<file path="config.mk">
export PLATFORM = asap7
export DESIGN_NAME = tpu_conv_sched
export DESIGN_NICKNAME = d
export VERILOG_FILES = /design/src/rtl/tpu_conv_sched.sv
export SDC_FILE = /design/constraint.sdc
export NUM_CORES = 1
export LEC_CHECK = 0
export BUFFER_PORTS_ARGS = -buffer_cell BUFx2_ASAP7_75t_R
export CAP_MARGIN = 20
export CORE_MARGIN = 2
export CORE_UTILIZATION = 47
export CORNER = TC
export CTS_BUF_LIST = BUFx8_ASAP7_75t_R
export CTS_CLUSTER_DIAMETER = 8
export CTS_CLUSTER_SIZE = 24
export DETAILED_ROUTE_END_ITERATION = 16
export PLACE_DENSITY = 0.74
export SLEW_MARGIN = 20
export SYNTH_ARGS = -nofsm -noshare
export SYNTH_HDL_FRONTEND = slang
export SYNTH_SLANG_ARGS = --single-unit
export TNS_END_PERCENT = 100
</file>
<file path="constraint.sdc">
# times in ps, capacitances in fF
create_clock -name i_clk -period 295 [get_ports i_clk]
set_clock_uncertainty 10 [all_clocks]
set_input_delay 44.25 -clock i_clk [delete_from_list [all_inputs] [get_ports i_clk]]
set_output_delay 44.25 -clock i_clk [all_outputs]
set_load 3 [all_outputs]
</file>
<file path="src/rtl/tpu_conv_sched.sv">
// Sequences a 5x5 valid convolution of one stored feature map through the
// combinational 25-tap conv unit, gathering one window per output position.
module tpu_conv_sched #(
  parameter int IMG_W  = 28,
  parameter int IMG_H  = 28,
  parameter int IMG_AW = 10,
  parameter int OUT_AW = 10
) (
  input  logic              i_clk,
  input  logic              i_rst,
  input  logic              i_start,
  output logic              o_busy,
  output logic              o_done,
  output logic [IMG_AW-1:0] o_img_addr,
  input  logic [7:0]        i_img_data,
  output logic [4:0]        o_ker_addr,
  input  logic [7:0]        i_ker_data,
  output logic [199:0]      o_win_vec,
  output logic [199:0]      o_ker_vec,
  input  logic [7:0]        i_conv_data,
  input  logic              i_conv_ovf,
  output logic              o_out_we,
  output logic [OUT_AW-1:0] o_out_addr,
  output logic [7:0]        o_out_data,
  output logic              o_ovf_sticky
);

  localparam int CW = $clog2(IMG_W);
  localparam int RW = $clog2(IMG_H);
  localparam logic [CW-1:0]     LAST_COL = CW'(IMG_W - 5);
  localparam logic [RW-1:0]     LAST_ROW = RW'(IMG_H - 5);
  localparam logic [IMG_AW-1:0] ROW_STEP = IMG_AW'(IMG_W - 4);
  localparam logic [4:0]        LAST_CNT = 5'd25;

  typedef enum logic [2:0] {S_IDLE, S_LOAD_K, S_FETCH, S_WRITE, S_DONE} state_t;

  state_t              r_state;
  state_t              w_next;
  logic [4:0]          r_cnt;
  logic [2:0]          r_tapC;
  logic [CW-1:0]       r_col;
  logic [RW-1:0]       r_row;
  logic [IMG_AW-1:0]   r_base;
  logic [IMG_AW-1:0]   r_imgAddr;
  logic [4:0]          r_kerAddr;
  logic [199:0]        r_winVec;
  logic [199:0]        r_kerVec;
  logic [OUT_AW-1:0]   r_outAddr;
  logic                r_ovf;
  logic                w_phaseEnd;
  logic                w_lastPos;
  logic [IMG_AW-1:0]   w_nextBase;

  assign w_phaseEnd = (r_cnt == LAST_CNT);
  assign w_lastPos  = (r_row == LAST_ROW) && (r_col == LAST_COL);
  // Window origin of the next raster position; wrapping a row skips the 4 right-edge pixels.
  assign w_nextBase = (r_col == LAST_COL) ? r_base + IMG_AW'(5) : r_base + IMG_AW'(1);

  always_ff @(posedge i_clk) begin
    if (i_rst) r_state <= S_IDLE;
    else       r_state <= w_next;
  end

  always_comb begin
    w_next = r_state;
    case (r_state)
      S_IDLE:   if (i_start) w_next = S_LOAD_K;
      S_LOAD_K: if (w_phaseEnd) w_next = S_FETCH;
      S_FETCH:  if (w_phaseEnd) w_next = S_WRITE;
      S_WRITE:  w_next = w_lastPos ? S_DONE : S_FETCH;
      S_DONE:   w_next = S_IDLE;
      default:  w_next = S_IDLE;
    endcase
  end

  always_comb begin
    o_busy   = 1'b0;
    o_done   = 1'b0;
    o_out_we = 1'b0;
    case (r_state)
      S_LOAD_K, S_FETCH: o_busy = 1'b1;
      S_WRITE: begin
        o_busy   = 1'b1;
        o_out_we = 1'b1;
      end
      S_DONE:  o_done = 1'b1;
      default: ;
    endcase
  end

  // RAM data arrives one cycle after its address, so byte k-1 is captured on phase cycle k.
  always_ff @(posedge i_clk) begin
    if (i_rst) begin
      r_cnt     <= '0;
      r_tapC    <= '0;
      r_col     <= '0;
      r_row     <= '0;
      r_base    <= '0;
      r_imgAddr <= '0;
      r_kerAddr <= '0;
      r_winVec  <= '0;
      r_kerVec  <= '0;
      r_outAddr <= '0;
      r_ovf     <= 1'b0;
    end else begin
      case (r_state)
        S_IDLE: begin
          if (i_start) begin
            r_cnt     <= '0;
            r_col     <= '0;
            r_row     <= '0;
            r_base    <= '0;
            r_outAddr <= '0;
            r_ovf     <= 1'b0;
            r_kerAddr <= '0;
          end
        end
        S_LOAD_K: begin
          for (int b = 0; b < 25; b++) begin
            if (r_cnt == 5'(b + 1)) r_kerVec[8*b +: 8] <= i_ker_data;
          end
          if (r_cnt < 5'd24) r_kerAddr <= r_cnt + 5'd1;
          if (w_phaseEnd) begin
            r_cnt     <= '0;
            r_imgAddr <= r_base;
            r_tapC    <= '0;
          end else begin
            r_cnt <= r_cnt + 5'd1;
          end
        end
        S_FETCH: begin
          for (int b = 0; b < 25; b++) begin
            if (r_cnt == 5'(b + 1)) r_winVec[8*b +: 8] <= i_img_data;
          end
          if (r_cnt < 5'd24) begin
            if (r_tapC == 3'd4) begin
              r_imgAddr <= r_imgAddr + ROW_STEP;
              r_tapC    <= '0;
            end else begin
              r_imgAddr <= r_imgAddr + IMG_AW'(1);
              r_tapC    <= r_tapC + 3'd1;
            end
          end
          if (w_phaseEnd) r_cnt <= '0;
          else            r_cnt <= r_cnt + 5'd1;
        end
        S_WRITE: begin
          if (i_conv_ovf) r_ovf <= 1'b1;
          if (!w_lastPos) begin
            r_outAddr <= r_outAddr + OUT_AW'(1);
            r_base    <= w_nextBase;
            r_imgAddr <= w_nextBase;
            r_tapC    <= '0;
            if (r_col == LAST_COL) begin
              r_col <= '0;
              r_row <= r_row + RW'(1);
            end else begin
              r_col <= r_col + CW'(1);
            end
          end
        end
        default: ;
      endcase
    end
  end

  assign o_img_addr   = r_imgAddr;
  assign o_ker_addr   = r_kerAddr;
  assign o_win_vec    = r_winVec;
  assign o_ker_vec    = r_kerVec;
  assign o_out_addr   = r_outAddr;
  assign o_out_data   = i_conv_data;
  assign o_ovf_sticky = r_ovf;

endmodule

</file>
==> key figures, run 1 <==
Logic synthesis
  • Main synth FF type: DFFHQNx1
  • Async S/R FF share, synth: 0%
  • Simple-Gate Fraction of Synth Area: between 10% and 20%
  • Cell Area, Synth: 288 um^2
  • Adder-cell share of the synthesized area: 0%
  • Yosys warning count: 1
  • Sequential element share of the synthesized area: a little under half
  • Largest family of logic cells by synthesized area: compound AO/OA/AOI/OAI gates
  • Post-synthesis compound-gate area fraction: a little over a quarter
  • Avg Cell Area, Syn: 0.126 um^2
  • Synth Instances: about 2300
  • Area share of xor/xnor cells in the synthesized design: less than 1%
  • Synth unique cells: 41
  • Flops & latches, synth: between 400 and 500
  • Syn Nets: roughly 2300

Critical path
  • Worst Reg-to-Reg Cells: 7
  • Levels on crit path: 7
  • FF-to-FF Start: r_state[0]
  • Flop2flop setup slack: -27 ps
  • Top Family by Delay on Critical Path: compound AO/OA/AOI/OAI gates
  • CP Max Fanout: 6
  • CP Class: reg2reg
  • Worst Path Required: roughly 370 ps
  • Crit path cell chain: BUFx6f -> BUFx12f -> OR5x1 -> AO221x2 -> OR3x1 -> AO222x2 -> OA211x2
  • Startpoint types: flop
  • Capture point of the worst path: o_img_addr[5]
  • Worst Setup SP: r_state[0]
  • Worst path max stage delay: between 60 and 70 ps
  • Arrival @ worst endpoint: around 400 ps
  • Crit path capture type: flop
  • Buffers and inverters on the worst path: 2
  • R2R Path End: o_img_addr[5]
  • Critical-path top delay cell: DFFHQNx2

Timing
  • Final setup violating endpoints: about 360
  • Setup TNS: -3060 ps
  • Least-Margin Pin Slew: 135 ps
  • RSZ-0062 raised after global routing: true
  • Fin crit share: 109%
  • Fmax: 3100 MHz
  • Tmin final: between 300 and 400 ps
  • Worst Setup Slack, final: -27.3 ps
  • Final hold violation count: 0
  • Max-slew violations: 0
  • Hold Slack: around 8.4 ps
  • Relative slew slack: 57.9%

GRT
  • Vias in the first global route: ~20000
  • Global-route wire length before repair: ~12000 um
  • All-Layer GR Usage: roughly 11%
  • Largest net degree at the start of global routing: 82
  • Grt ovf: 0

Drt
  • Vias per std cell: around 7.9
  • Final WL: between 8000 and 9000 um
  • Routed via count: around 23000
  • Number of remaining DRC errors: 0
  • Initial DRT Pass Iterations: 4
  • Detail Route Antenna Nets: 0
  • Initial DRC count: 614
  • Wire length per cell: approximately 2.8 um

Flow run
  • Max Cap Violations: 0

CTS
  • Clock slew seen by the registers of the worst setup and hold paths: ~26 ps
  • CTS tree: built
  • Clock sinks: roughly 460
  • Root Buffer Master: BUFx8
  • Clock latency on the worst-skew pair: just over 90 ps
  • H-tree depth: 1
  • Total CTS buffers: 29
  • Clock Path Buffers: 3

Placement
  • HPWL Detailed: 5730 um
  • # port buffers: 448
  • Placed Area: ~320 um^2
  • Routability cong.: 0.591
  • Worst slack, placed: -19.9 ps

Final layout
  • Share of layout cells above drive strength 1: a little under half
  • Layout Nets: about 2800
  • Synth-to-layout area growth: 20.7%
  • Ant diodes: 0
  • Commonest non-fill, non-tap cell in the layout: DFFHQNx1
  • Commonest non-fill, non-tap cells in the layout: 456 x DFFHQNx1, 452 x BUFx2, 450 x INVx1
  • Cell area after layout: 348 um^2

Floorplanning
  • Initial Util: between 40% and 50%
  • Core area: between 600 and 700 um^2
  • Die X: 28.8 um
  • Die H: between 20 and 30 um
  • Die area: 827 um^2
  • I/O pin count: 465
  • Site Rows: just over 90

Worst hold path
  • Worst min-delay path category: in2reg

Status
  • Failing checks: setup timing
  • Outcome: finished with violations

Pwr
  • Max rail drop VDD: approximately 3700 uV
  • PwrDens: roughly 9000 mW/mm^2
  • Leak: between 0.4 and 0.5 uW
  • Post-layout power: ~3100 uW
[metrics by stage]
stage / instances / utilization [%]
after floorplan: 2281 / -
after global placement: 2828 / 53.4
after detailed placement: 2828 / 53.4
after CTS: 2911 / 56.0
after global routing: 2958 / 57.4
final: 2958 / 57.4
[timing repair]
item                                   in CTS  in global routing
endpoints found under the hold margin       4                  1
setup endpoints to repair                 259                446
setup buffers                              25                 24
hold buffers                                3                  1
pin swaps                                  38                 41
gates cloned                                4                 23
gates resized for setup                    67                 95
[per-layer routing]
metal / global-route usage (%) / up-vias / wire [um]
M5: 2.55 / 4 / 364
M3: 22.9 / 1834 / 4050
M6: 0.00735 / 0 / 3
M4: 3.70 / 374 / 1070
M7: 0 / - / 0
M2: 25.4 / 12600 / 2910
M1: - / 8479 / -
[state kept, by name (all words and copies together) (netlist names), 5 cells and up]
register	cells
r_cnt	5
o_out_addr	10
r_base	10
r_col	5
r_row	5
o_ker_vec	200
o_ker_addr	5
o_win_vec	200
o_img_addr	10
[area by class of cell]
cell class,count,area (um^2)
Clock inverter,21,4.18
Multi-Input combinational cell,1161,122
Tap cell,182,5.31
Clock buffer,31,5.42
Timing Repair Buffer,650,57.6
Sequential cell,457,133
Inverter,456,20.2
Fill cell,2989,259
[cells in the mapped netlist (8+ instances only)]
library cell    n  share of area [%]
OR3x1          32               0.97
BUFx3          38                1.2
OR4x1          24               0.85
NAND2x1       258                7.8
DFFHQNx1      457                 46
OA211x2       409                 17
AO21x1        222                6.7
XNOR2x2         9               0.50
OA21x2         40                1.4
BUFx2         163                4.1
AOI21x1         9               0.36
OAI21x1         8               0.32
NOR2x1         33                1.0
OR2x2           9               0.27
AND4x1         14               0.50
AND2x2         29               0.88
INVx1         453                6.9
AND3x1         17               0.52
[kinds of logic after synthesis]
family | Yosys count
AO/OA/AOI/OAI | 715
XOR/XNOR | 12
buffers and inverters | 665
flip-flops | 457
AND/OR/NAND/NOR | 432
[worst register-to-register path, stage by stage (launching register included)]
cell and delay (ps):
DFFHQNx2 67, BUFx6f 26, BUFx12f 20, OR5x1 45, AO221x2 46, OR3x1 31
AO222x2 39, OA211x2 36
[where the power goes]
part / switching [uW] / leakage [uW] / total, uW / internal, uW
clock network: 678 / 0.0106 / 1090 / 414
registers: 2.50 / 0.100 / 1830 / 1830
logic: 126 / 0.290 / 200 / 74.5
total: 806 / 0.401 / 3120 / 2320
[worst min path at each step]
stage,from,to,cells after the start
after global placement,o_ker_addr[2],o_ker_addr[2],2
after global routing,i_conv_ovf,o_ovf_sticky,5
after detailed placement,o_out_addr[5],o_out_addr[5],2
after floorplan,i_img_data[0],o_win_vec[144],1
final,i_rst,r_col[3],4
after CTS,i_start,r_state[0],5
No activity file was read; power rests on OpenSTA's default activity.
==> run 2, diff against run 1 <==
RECOVER_POWER = 25   (was default)
==> key figures, run 2 (synthesis gave the netlist of run 1 again) <==
Timing
  • Least-Margin Pin Slew: 135 ps (unchanged)
  • Max-slew violations: 0 (unchanged)
  • Worst Setup Slack, final: -27.3 ps (-0.00230 ps)
  • Fin crit share: 109% (about the same)
  • RSZ-0062 raised after global routing: true
  • Final setup violating endpoints: 374 (+5.1%)
  • Relative slew slack: 57.9% (unchanged)
  • Final hold violation count: 0 (unchanged)
  • Fmax: 3100 MHz (about the same)
  • Tmin final: 322 ps (+0.00230 ps)

Floorplanning
  • Die X: 28.8 um (unchanged)
  • Core area: 606 um^2 (unchanged)
  • Die area: 827 um^2 (unchanged)
  • I/O pin count: 465 (unchanged)
  • Die H: 28.8 um (unchanged)
  • Initial Util: 47.5% (unchanged)
  • Site Rows: 91 (unchanged)

Critical path
  • Crit path capture type: flop
  • CP Class: reg2reg
  • FF-to-FF Start: r_state[0]
  • Startpoint types: flop
  • Arrival @ worst endpoint: 402 ps (about the same)
  • Worst Reg-to-Reg Cells: 7 (unchanged)
  • Flop2flop setup slack: -27 ps (about the same)
  • R2R Path End: o_img_addr[5]
  • CP Max Fanout: 6 (unchanged)
  • Worst Path Required: 374 ps (about the same)

Pwr
  • Power share of the clock group: 35.0% (about the same)
  • Internal: 2320 uW (unchanged)
  • Comb pwr share: 6.4% (about the same)
  • Seq pwr share: 58.6% (about the same)
  • Sw frac: 25.8% (about the same)
  • Leak: 0.401 uW (about the same)
  • PwrDens: 8980 mW/mm^2 (about the same)
  • NetSw: 806 uW (about the same)
  • Max rail drop VDD: 3700 uV (unchanged)

Final layout
  • Commonest non-fill, non-tap cells in the layout: 456 x DFFHQNx1, 453 x BUFx2, 450 x INVx1
  • Synth-to-layout area growth: 20.7% (about the same)
  • Ant diodes: 0 (unchanged)
  • Cell area after layout: 348 um^2 (about the same)
  • Share of layout cells above drive strength 1: 45.8% (unchanged)
  • Commonest non-fill, non-tap cell in the layout: DFFHQNx1
  • Layout Nets: 2783 (unchanged)

CTS
  • Clock Path Buffers: 3 (unchanged)
  • Root Buffer Master: BUFx8
  • Clock latency on the worst-skew pair: 93 ps (about the same)
  • Clock slew seen by the registers of the worst setup and hold paths: 26 ps (about the same)
  • Clock sinks: 457 (unchanged)
  • Total CTS buffers: 29 (unchanged)
  • CTS tree: built
  • H-tree depth: 1 (unchanged)

Drt
  • Initial DRC count: 614 (unchanged)
  • Detail Route Antenna Nets: 0 (unchanged)
  • Routed via count: 23300 (unchanged)
  • Vias per std cell: 7.86 (unchanged)
  • Number of remaining DRC errors: 0 (unchanged)
  • Initial DRT Pass Iterations: 4 (unchanged)
  • Final WL: 8400 um (about the same)
  • Wire length per cell: 2.84 um (about the same)

Worst hold path
  • Hold_sp: i_rst
  • Worst min-delay path category: in2reg
  • Worst Hold End: r_col[3]
  • Depth of the worst hold-timing path: 4 (unchanged)

Placement
  • Placed Area: 324 um^2 (unchanged)
  • # port buffers: 448 (unchanged)
  • HPWL Detailed: 5730 um (unchanged)
  • Routability cong.: 0.591 (unchanged)
  • Worst slack, placed: -19.9 ps (unchanged)

GRT
  • All-Layer GR Usage: 11.2% (unchanged)
  • Largest net degree at the start of global routing: 82 (unchanged)
  • Global-route wire length before repair: 12000 um (unchanged)
  • Vias in the first global route: 20400 (unchanged)
  • Grt ovf: 0 (unchanged)

Status
  • Outcome: finished with violations
  • Failing checks: setup timing

Flow run
  • Max Cap Violations: 0 (unchanged)
[run 2: changes by cell type in the layout (fill, tap and decap cells not counted)]
cell and change:
BUFx3 -1, BUFx2 +1
[run 2: worst max path at each step]
stage / slack [ps] / start / endpoint
final: -27 / r_state[0] / o_img_addr[5]
after global routing: -31 / r_state[0] / o_out_we
after CTS: -25 / r_state[0] / o_img_addr[5]
after detailed placement: -20 / r_state[0] / o_img_addr[8]
after global placement: -16 / r_state[0] / o_img_addr[8]
after floorplan: -39 / r_col[0] / o_img_addr[5]
[run 2: worst max-delay path: stages (launching register included)]
cell	delay [ps]
DFFHQNx2	67
BUFx6f	26
BUFx12f	19
OR5x1	44
AO221x2	46
OR3x1	31
AO222x2	39
OA211x2	35
[run 2: timing repair]
| item | CTS | global route |
|---|---|---|
| hold buffers | 3 | 1 |
| pin swaps | 38 | 41 |
| endpoints found under the setup margin | 259 | 446 |
| hold endpoints to repair | 4 | 1 |
| gates resized for setup | 67 | 95 |
| setup buffers | 25 | 24 |
| gates cloned | 4 | 23 |
[run 2: stage by stage]
step                setup TNS [ps]  total power [uW]  hold WS (ps)  util, %  std cells
detailed placement           -2005              2070          60.2     53.4       2828
global placement             -1224              2070          59.7     53.4       2828
finish                       -3290              3120          8.41     57.4       2958
floorplan                     -110              2030          53.6        -       2281
global route                 -5562              3180          3.75     57.4       2958
CTS                          -1834              3100         0.550     56.0       2911
[run 2: final cells by class]
| cell class | count | area [um^2] |
|---|---|---|
| Clock buffer | 31 | 5.42 |
| Timing Repair Buffer | 650 | 57.5 |
| Clock inverter | 21 | 4.18 |
| Sequential cell | 457 | 133 |
| Multi-Input combinational cell | 1161 | 122 |
| Inverter | 456 | 20.2 |
| Fill cell | 2990 | 259 |
| Tap cell | 182 | 5.31 |
[run 2: power by group through the flow]
stage,registers (uW),clock network (uW),logic (uW)
3_3_place_gp,1910,0,155
5_1_grt,1830,1150,207
2_1_floorplan,1910,0,122
6_report,1830,1090,200
4_1_cts,1830,1100,177
3_5_place_dp,1910,0,156
[run 2: layer usage]
layer,wire length [um],share of wire (%),global-route usage [%],vias to the layer above
M7,0,0,0,-
M3,4050,48,22.9,1836
M6,3,0.036,0.00735,0
M2,2910,35,25.4,12600
M4,1070,13,3.70,374
M5,364,4.3,2.55,4
M1,-,-,-,8479
==> run 3, diff against run 2 <==
--- a/config.mk
+++ b/config.mk
@@ -16,3 +16,3 @@
 export DETAILED_ROUTE_END_ITERATION = 16
-export PLACE_DENSITY = 0.74
+export PLACE_DENSITY_LB_ADDON = 0.25
 export RECOVER_POWER = 25
--- a/constraint.sdc
+++ b/constraint.sdc
@@ -5,2 +5,2 @@
 set_output_delay 44.25 -clock i_clk [all_outputs]
-set_load 3 [all_outputs]
+set_load 5 [all_outputs]
==> key figures, run 3 (synthesis gave the netlist of run 1 again) <==
Status
  • Outcome: finished with violations
  • Failing checks: setup timing

Critical path
  • Arrival @ worst endpoint: 391 ps (-10 ps)
  • Worst Path Required: 359 ps (-15 ps)
  • Crit path capture type: flop
  • Startpoint types: flop
  • CP Max Fanout: 9 (+3)
  • CP Class: reg2reg

CTS
  • Clock latency on the worst-skew pair: 87 ps (-5 ps)
  • Clock Path Buffers: 3 (unchanged)
  • Root Buffer Master: BUFx8
  • Total CTS buffers: 34 (+17%)
  • H-tree depth: 2 (+1)
  • CTS tree: built
  • Clock slew seen by the registers of the worst setup and hold paths: 23 ps (-3 ps)
  • Clock sinks: 457 (unchanged)

Floorplanning
  • Die H: 28.8 um (unchanged)
  • Site Rows: 91 (unchanged)
  • Initial Util: 47.5% (unchanged)
  • Core area: 606 um^2 (unchanged)
  • Die X: 28.8 um (unchanged)
  • Die area: 827 um^2 (unchanged)
  • I/O pin count: 465 (unchanged)

Pwr
  • Sw frac: 25.9% (+0.058 points)
  • PwrDens: 9360 mW/mm^2 (+4.3%)
  • Power share of the clock group: 37.2% (+2.2 points)
  • Seq pwr share: 56.9% (-1.7 points)
  • Max rail drop VDD: 4400 uV (+19%)
  • Post-layout power: 3220 uW (+3.1%)
  • Comb pwr share: 5.9% (-0.5 points)
  • Leak: 0.390 uW (-2.7%)
  • Internal: 2390 uW (+3.0%)
  • NetSw: 833 uW (+3.3%)

Timing
  • Max-slew violations: 0 (unchanged)
  • Hold Slack: 10.1 ps (+1.65 ps)
  • Final hold violation count: 0 (unchanged)
  • RSZ-0062 raised after global routing: true
  • Least-Margin Pin Slew: 134 ps (-0.555 ps)
  • Relative slew slack: 58.1% (+0.17 points)
  • Final setup violating endpoints: 403 (+7.8%)
  • Setup TNS: -5215 ps (-1925 ps)
  • Fin crit share: 111% (+1.6 points)
  • Worst Setup Slack, final: -32.1 ps (-4.82 ps)
  • Fmax: 3060 MHz (-1.5%)
  • Tmin final: 327 ps (+4.82 ps)

Drt
  • Final WL: 8210 um (-2.3%)
  • Number of remaining DRC errors: 0 (unchanged)
  • M2 WL: 3020 um (+3.7%)
  • Initial DRC count: 624 (+1.6%)
  • Detail Route Antenna Nets: 0 (unchanged)
  • Vias per std cell: 7.82 (-0.56%)
  • M4 Wirelength: 962 um (-10%)
  • Routed via count: 23000 (-1.3%)
  • Detail Route M3 WL: 3890 um (-4.0%)
  • Wire length per cell: 2.80 um (-1.6%)
  • Initial DRT Pass Iterations: 4 (unchanged)

Final layout
  • Share of layout cells above drive strength 1: 45.0% (-0.81 points)
  • Synth-to-layout area growth: 19.4%
  • Ant diodes: 0 (unchanged)
  • Register area: 133 um^2 (unchanged)
  • Layout Nets: 2759 (-0.86%)
  • Non-Filler Instances: 2937 (-0.71%)
  • Commonest non-fill, non-tap cells in the layout: 456 x DFFHQNx1, 452 x INVx1, 449 x BUFx2
  • Area occupied by multi-input gates: 121 um^2 (-0.61%)
  • Fill count: 3174 (+6.2%)
  • Layout Utilization: 56.7% (-0.64 points)
  • Commonest non-fill, non-tap cell in the layout: DFFHQNx1

GRT
  • All-Layer GR Usage: 11.2% (+0.016 points)
  • Global-route wire length before repair: 11900 um (-0.84%)
  • Vias in the first global route: 20000 (-1.6%)
  • Largest net degree at the start of global routing: 78 (-4.9%)
  • Grt ovf: 0 (unchanged)

Flow run
  • Max Cap Violations: 0 (unchanged)

Placement
  • # port buffers: 448 (unchanged)
  • Placed cell count: 2833 (+0.18%)
  • Routability cong.: 0.584 (-1.1%)
  • HPWL Detailed: 5690 um (-0.71%)

Worst hold path
  • Worst min-delay path category: in2reg
run 3: cell types whose count changed in the layout (fill, tap and decap cells not counted), moves of 3 or more:
cell     change
BUFx6f      -21
BUFx12f      -7
BUFx8        +6
BUFx10       +4
BUFx2        -4
INVx3        -4
AND4x1       +3
AND4x2       -3
run 3: power by group through the flow:
stage,registers [uW],logic (uW),clock network (uW)
3_3_place_gp,1910,160,0
2_1_floorplan,1910,127,0
3_5_place_dp,1910,161,0
6_report,1830,190,1200
5_1_grt,1830,197,1260
4_1_cts,1830,184,1200
run 3: critical path, stage by stage (launching register included):
cell,delay (ps)
DFFHQNx1,60
BUFx6f,21
BUFx3,25
NAND2x2,17
NOR2x2,19
AND4x2,60
BUFx3,29
BUFx6f,20
AO21x1,18
OA211x2,26
run 3: per-stage QoR:
step	setup WS [ps]	cell area, um^2
3_5_place_dp	-19.6	325
5_1_grt	-40.4	344
3_3_place_gp	-16.6	325
2_1_floorplan	-39.2	292
4_1_cts	-33.9	343
6_report	-32.1	344
run 3: layer usage:
metal / vias to the layer above / track usage, % / share of wire, %
M1: 8433 / - / -
M2: 12500 / 25.1 / 37
M3: 1629 / 22.6 / 47
M4: 370 / 4.40 / 12
M5: 2 / 2.65 / 4.2
M6: 0 / 0.00735 / 0
M7: - / 0 / 0
run 3: worst paths after layout:
| kind | start | end | slack [ps] | depth (start not counted) |
|---|---|---|---|---|
| worst max-delay path | r_state[1] | o_ker_vec[97] | -32 | 9 |
| worst min-delay path | i_start | r_state[0] | 10 | 5 |
| worst max register to register | r_state[1] | o_ker_vec[97] | -32 | 9 |
| worst min register to register | o_out_addr[9] | o_out_addr[9] | 60 | 2 |
run 3: final cells by class:
cell class,count,area share (%)
well taps,182,1.54
repair buffers,623,15.5
inverters,456,5.85
multi-input cells,1159,35.2
clock inverters,23,1.28
clock buffers,37,1.88
flip-flops and latches,457,38.8
run 3: repair_timing:
action / CTS / global route
setup buffers: 26 / 3
pin swaps: 34 / 13
hold endpoints to repair: 1 / 0
hold buffers: 2 / 0
endpoints found under the setup margin: 289 / 449
resized for setup: 86 / 20
cloned: 10 / 4
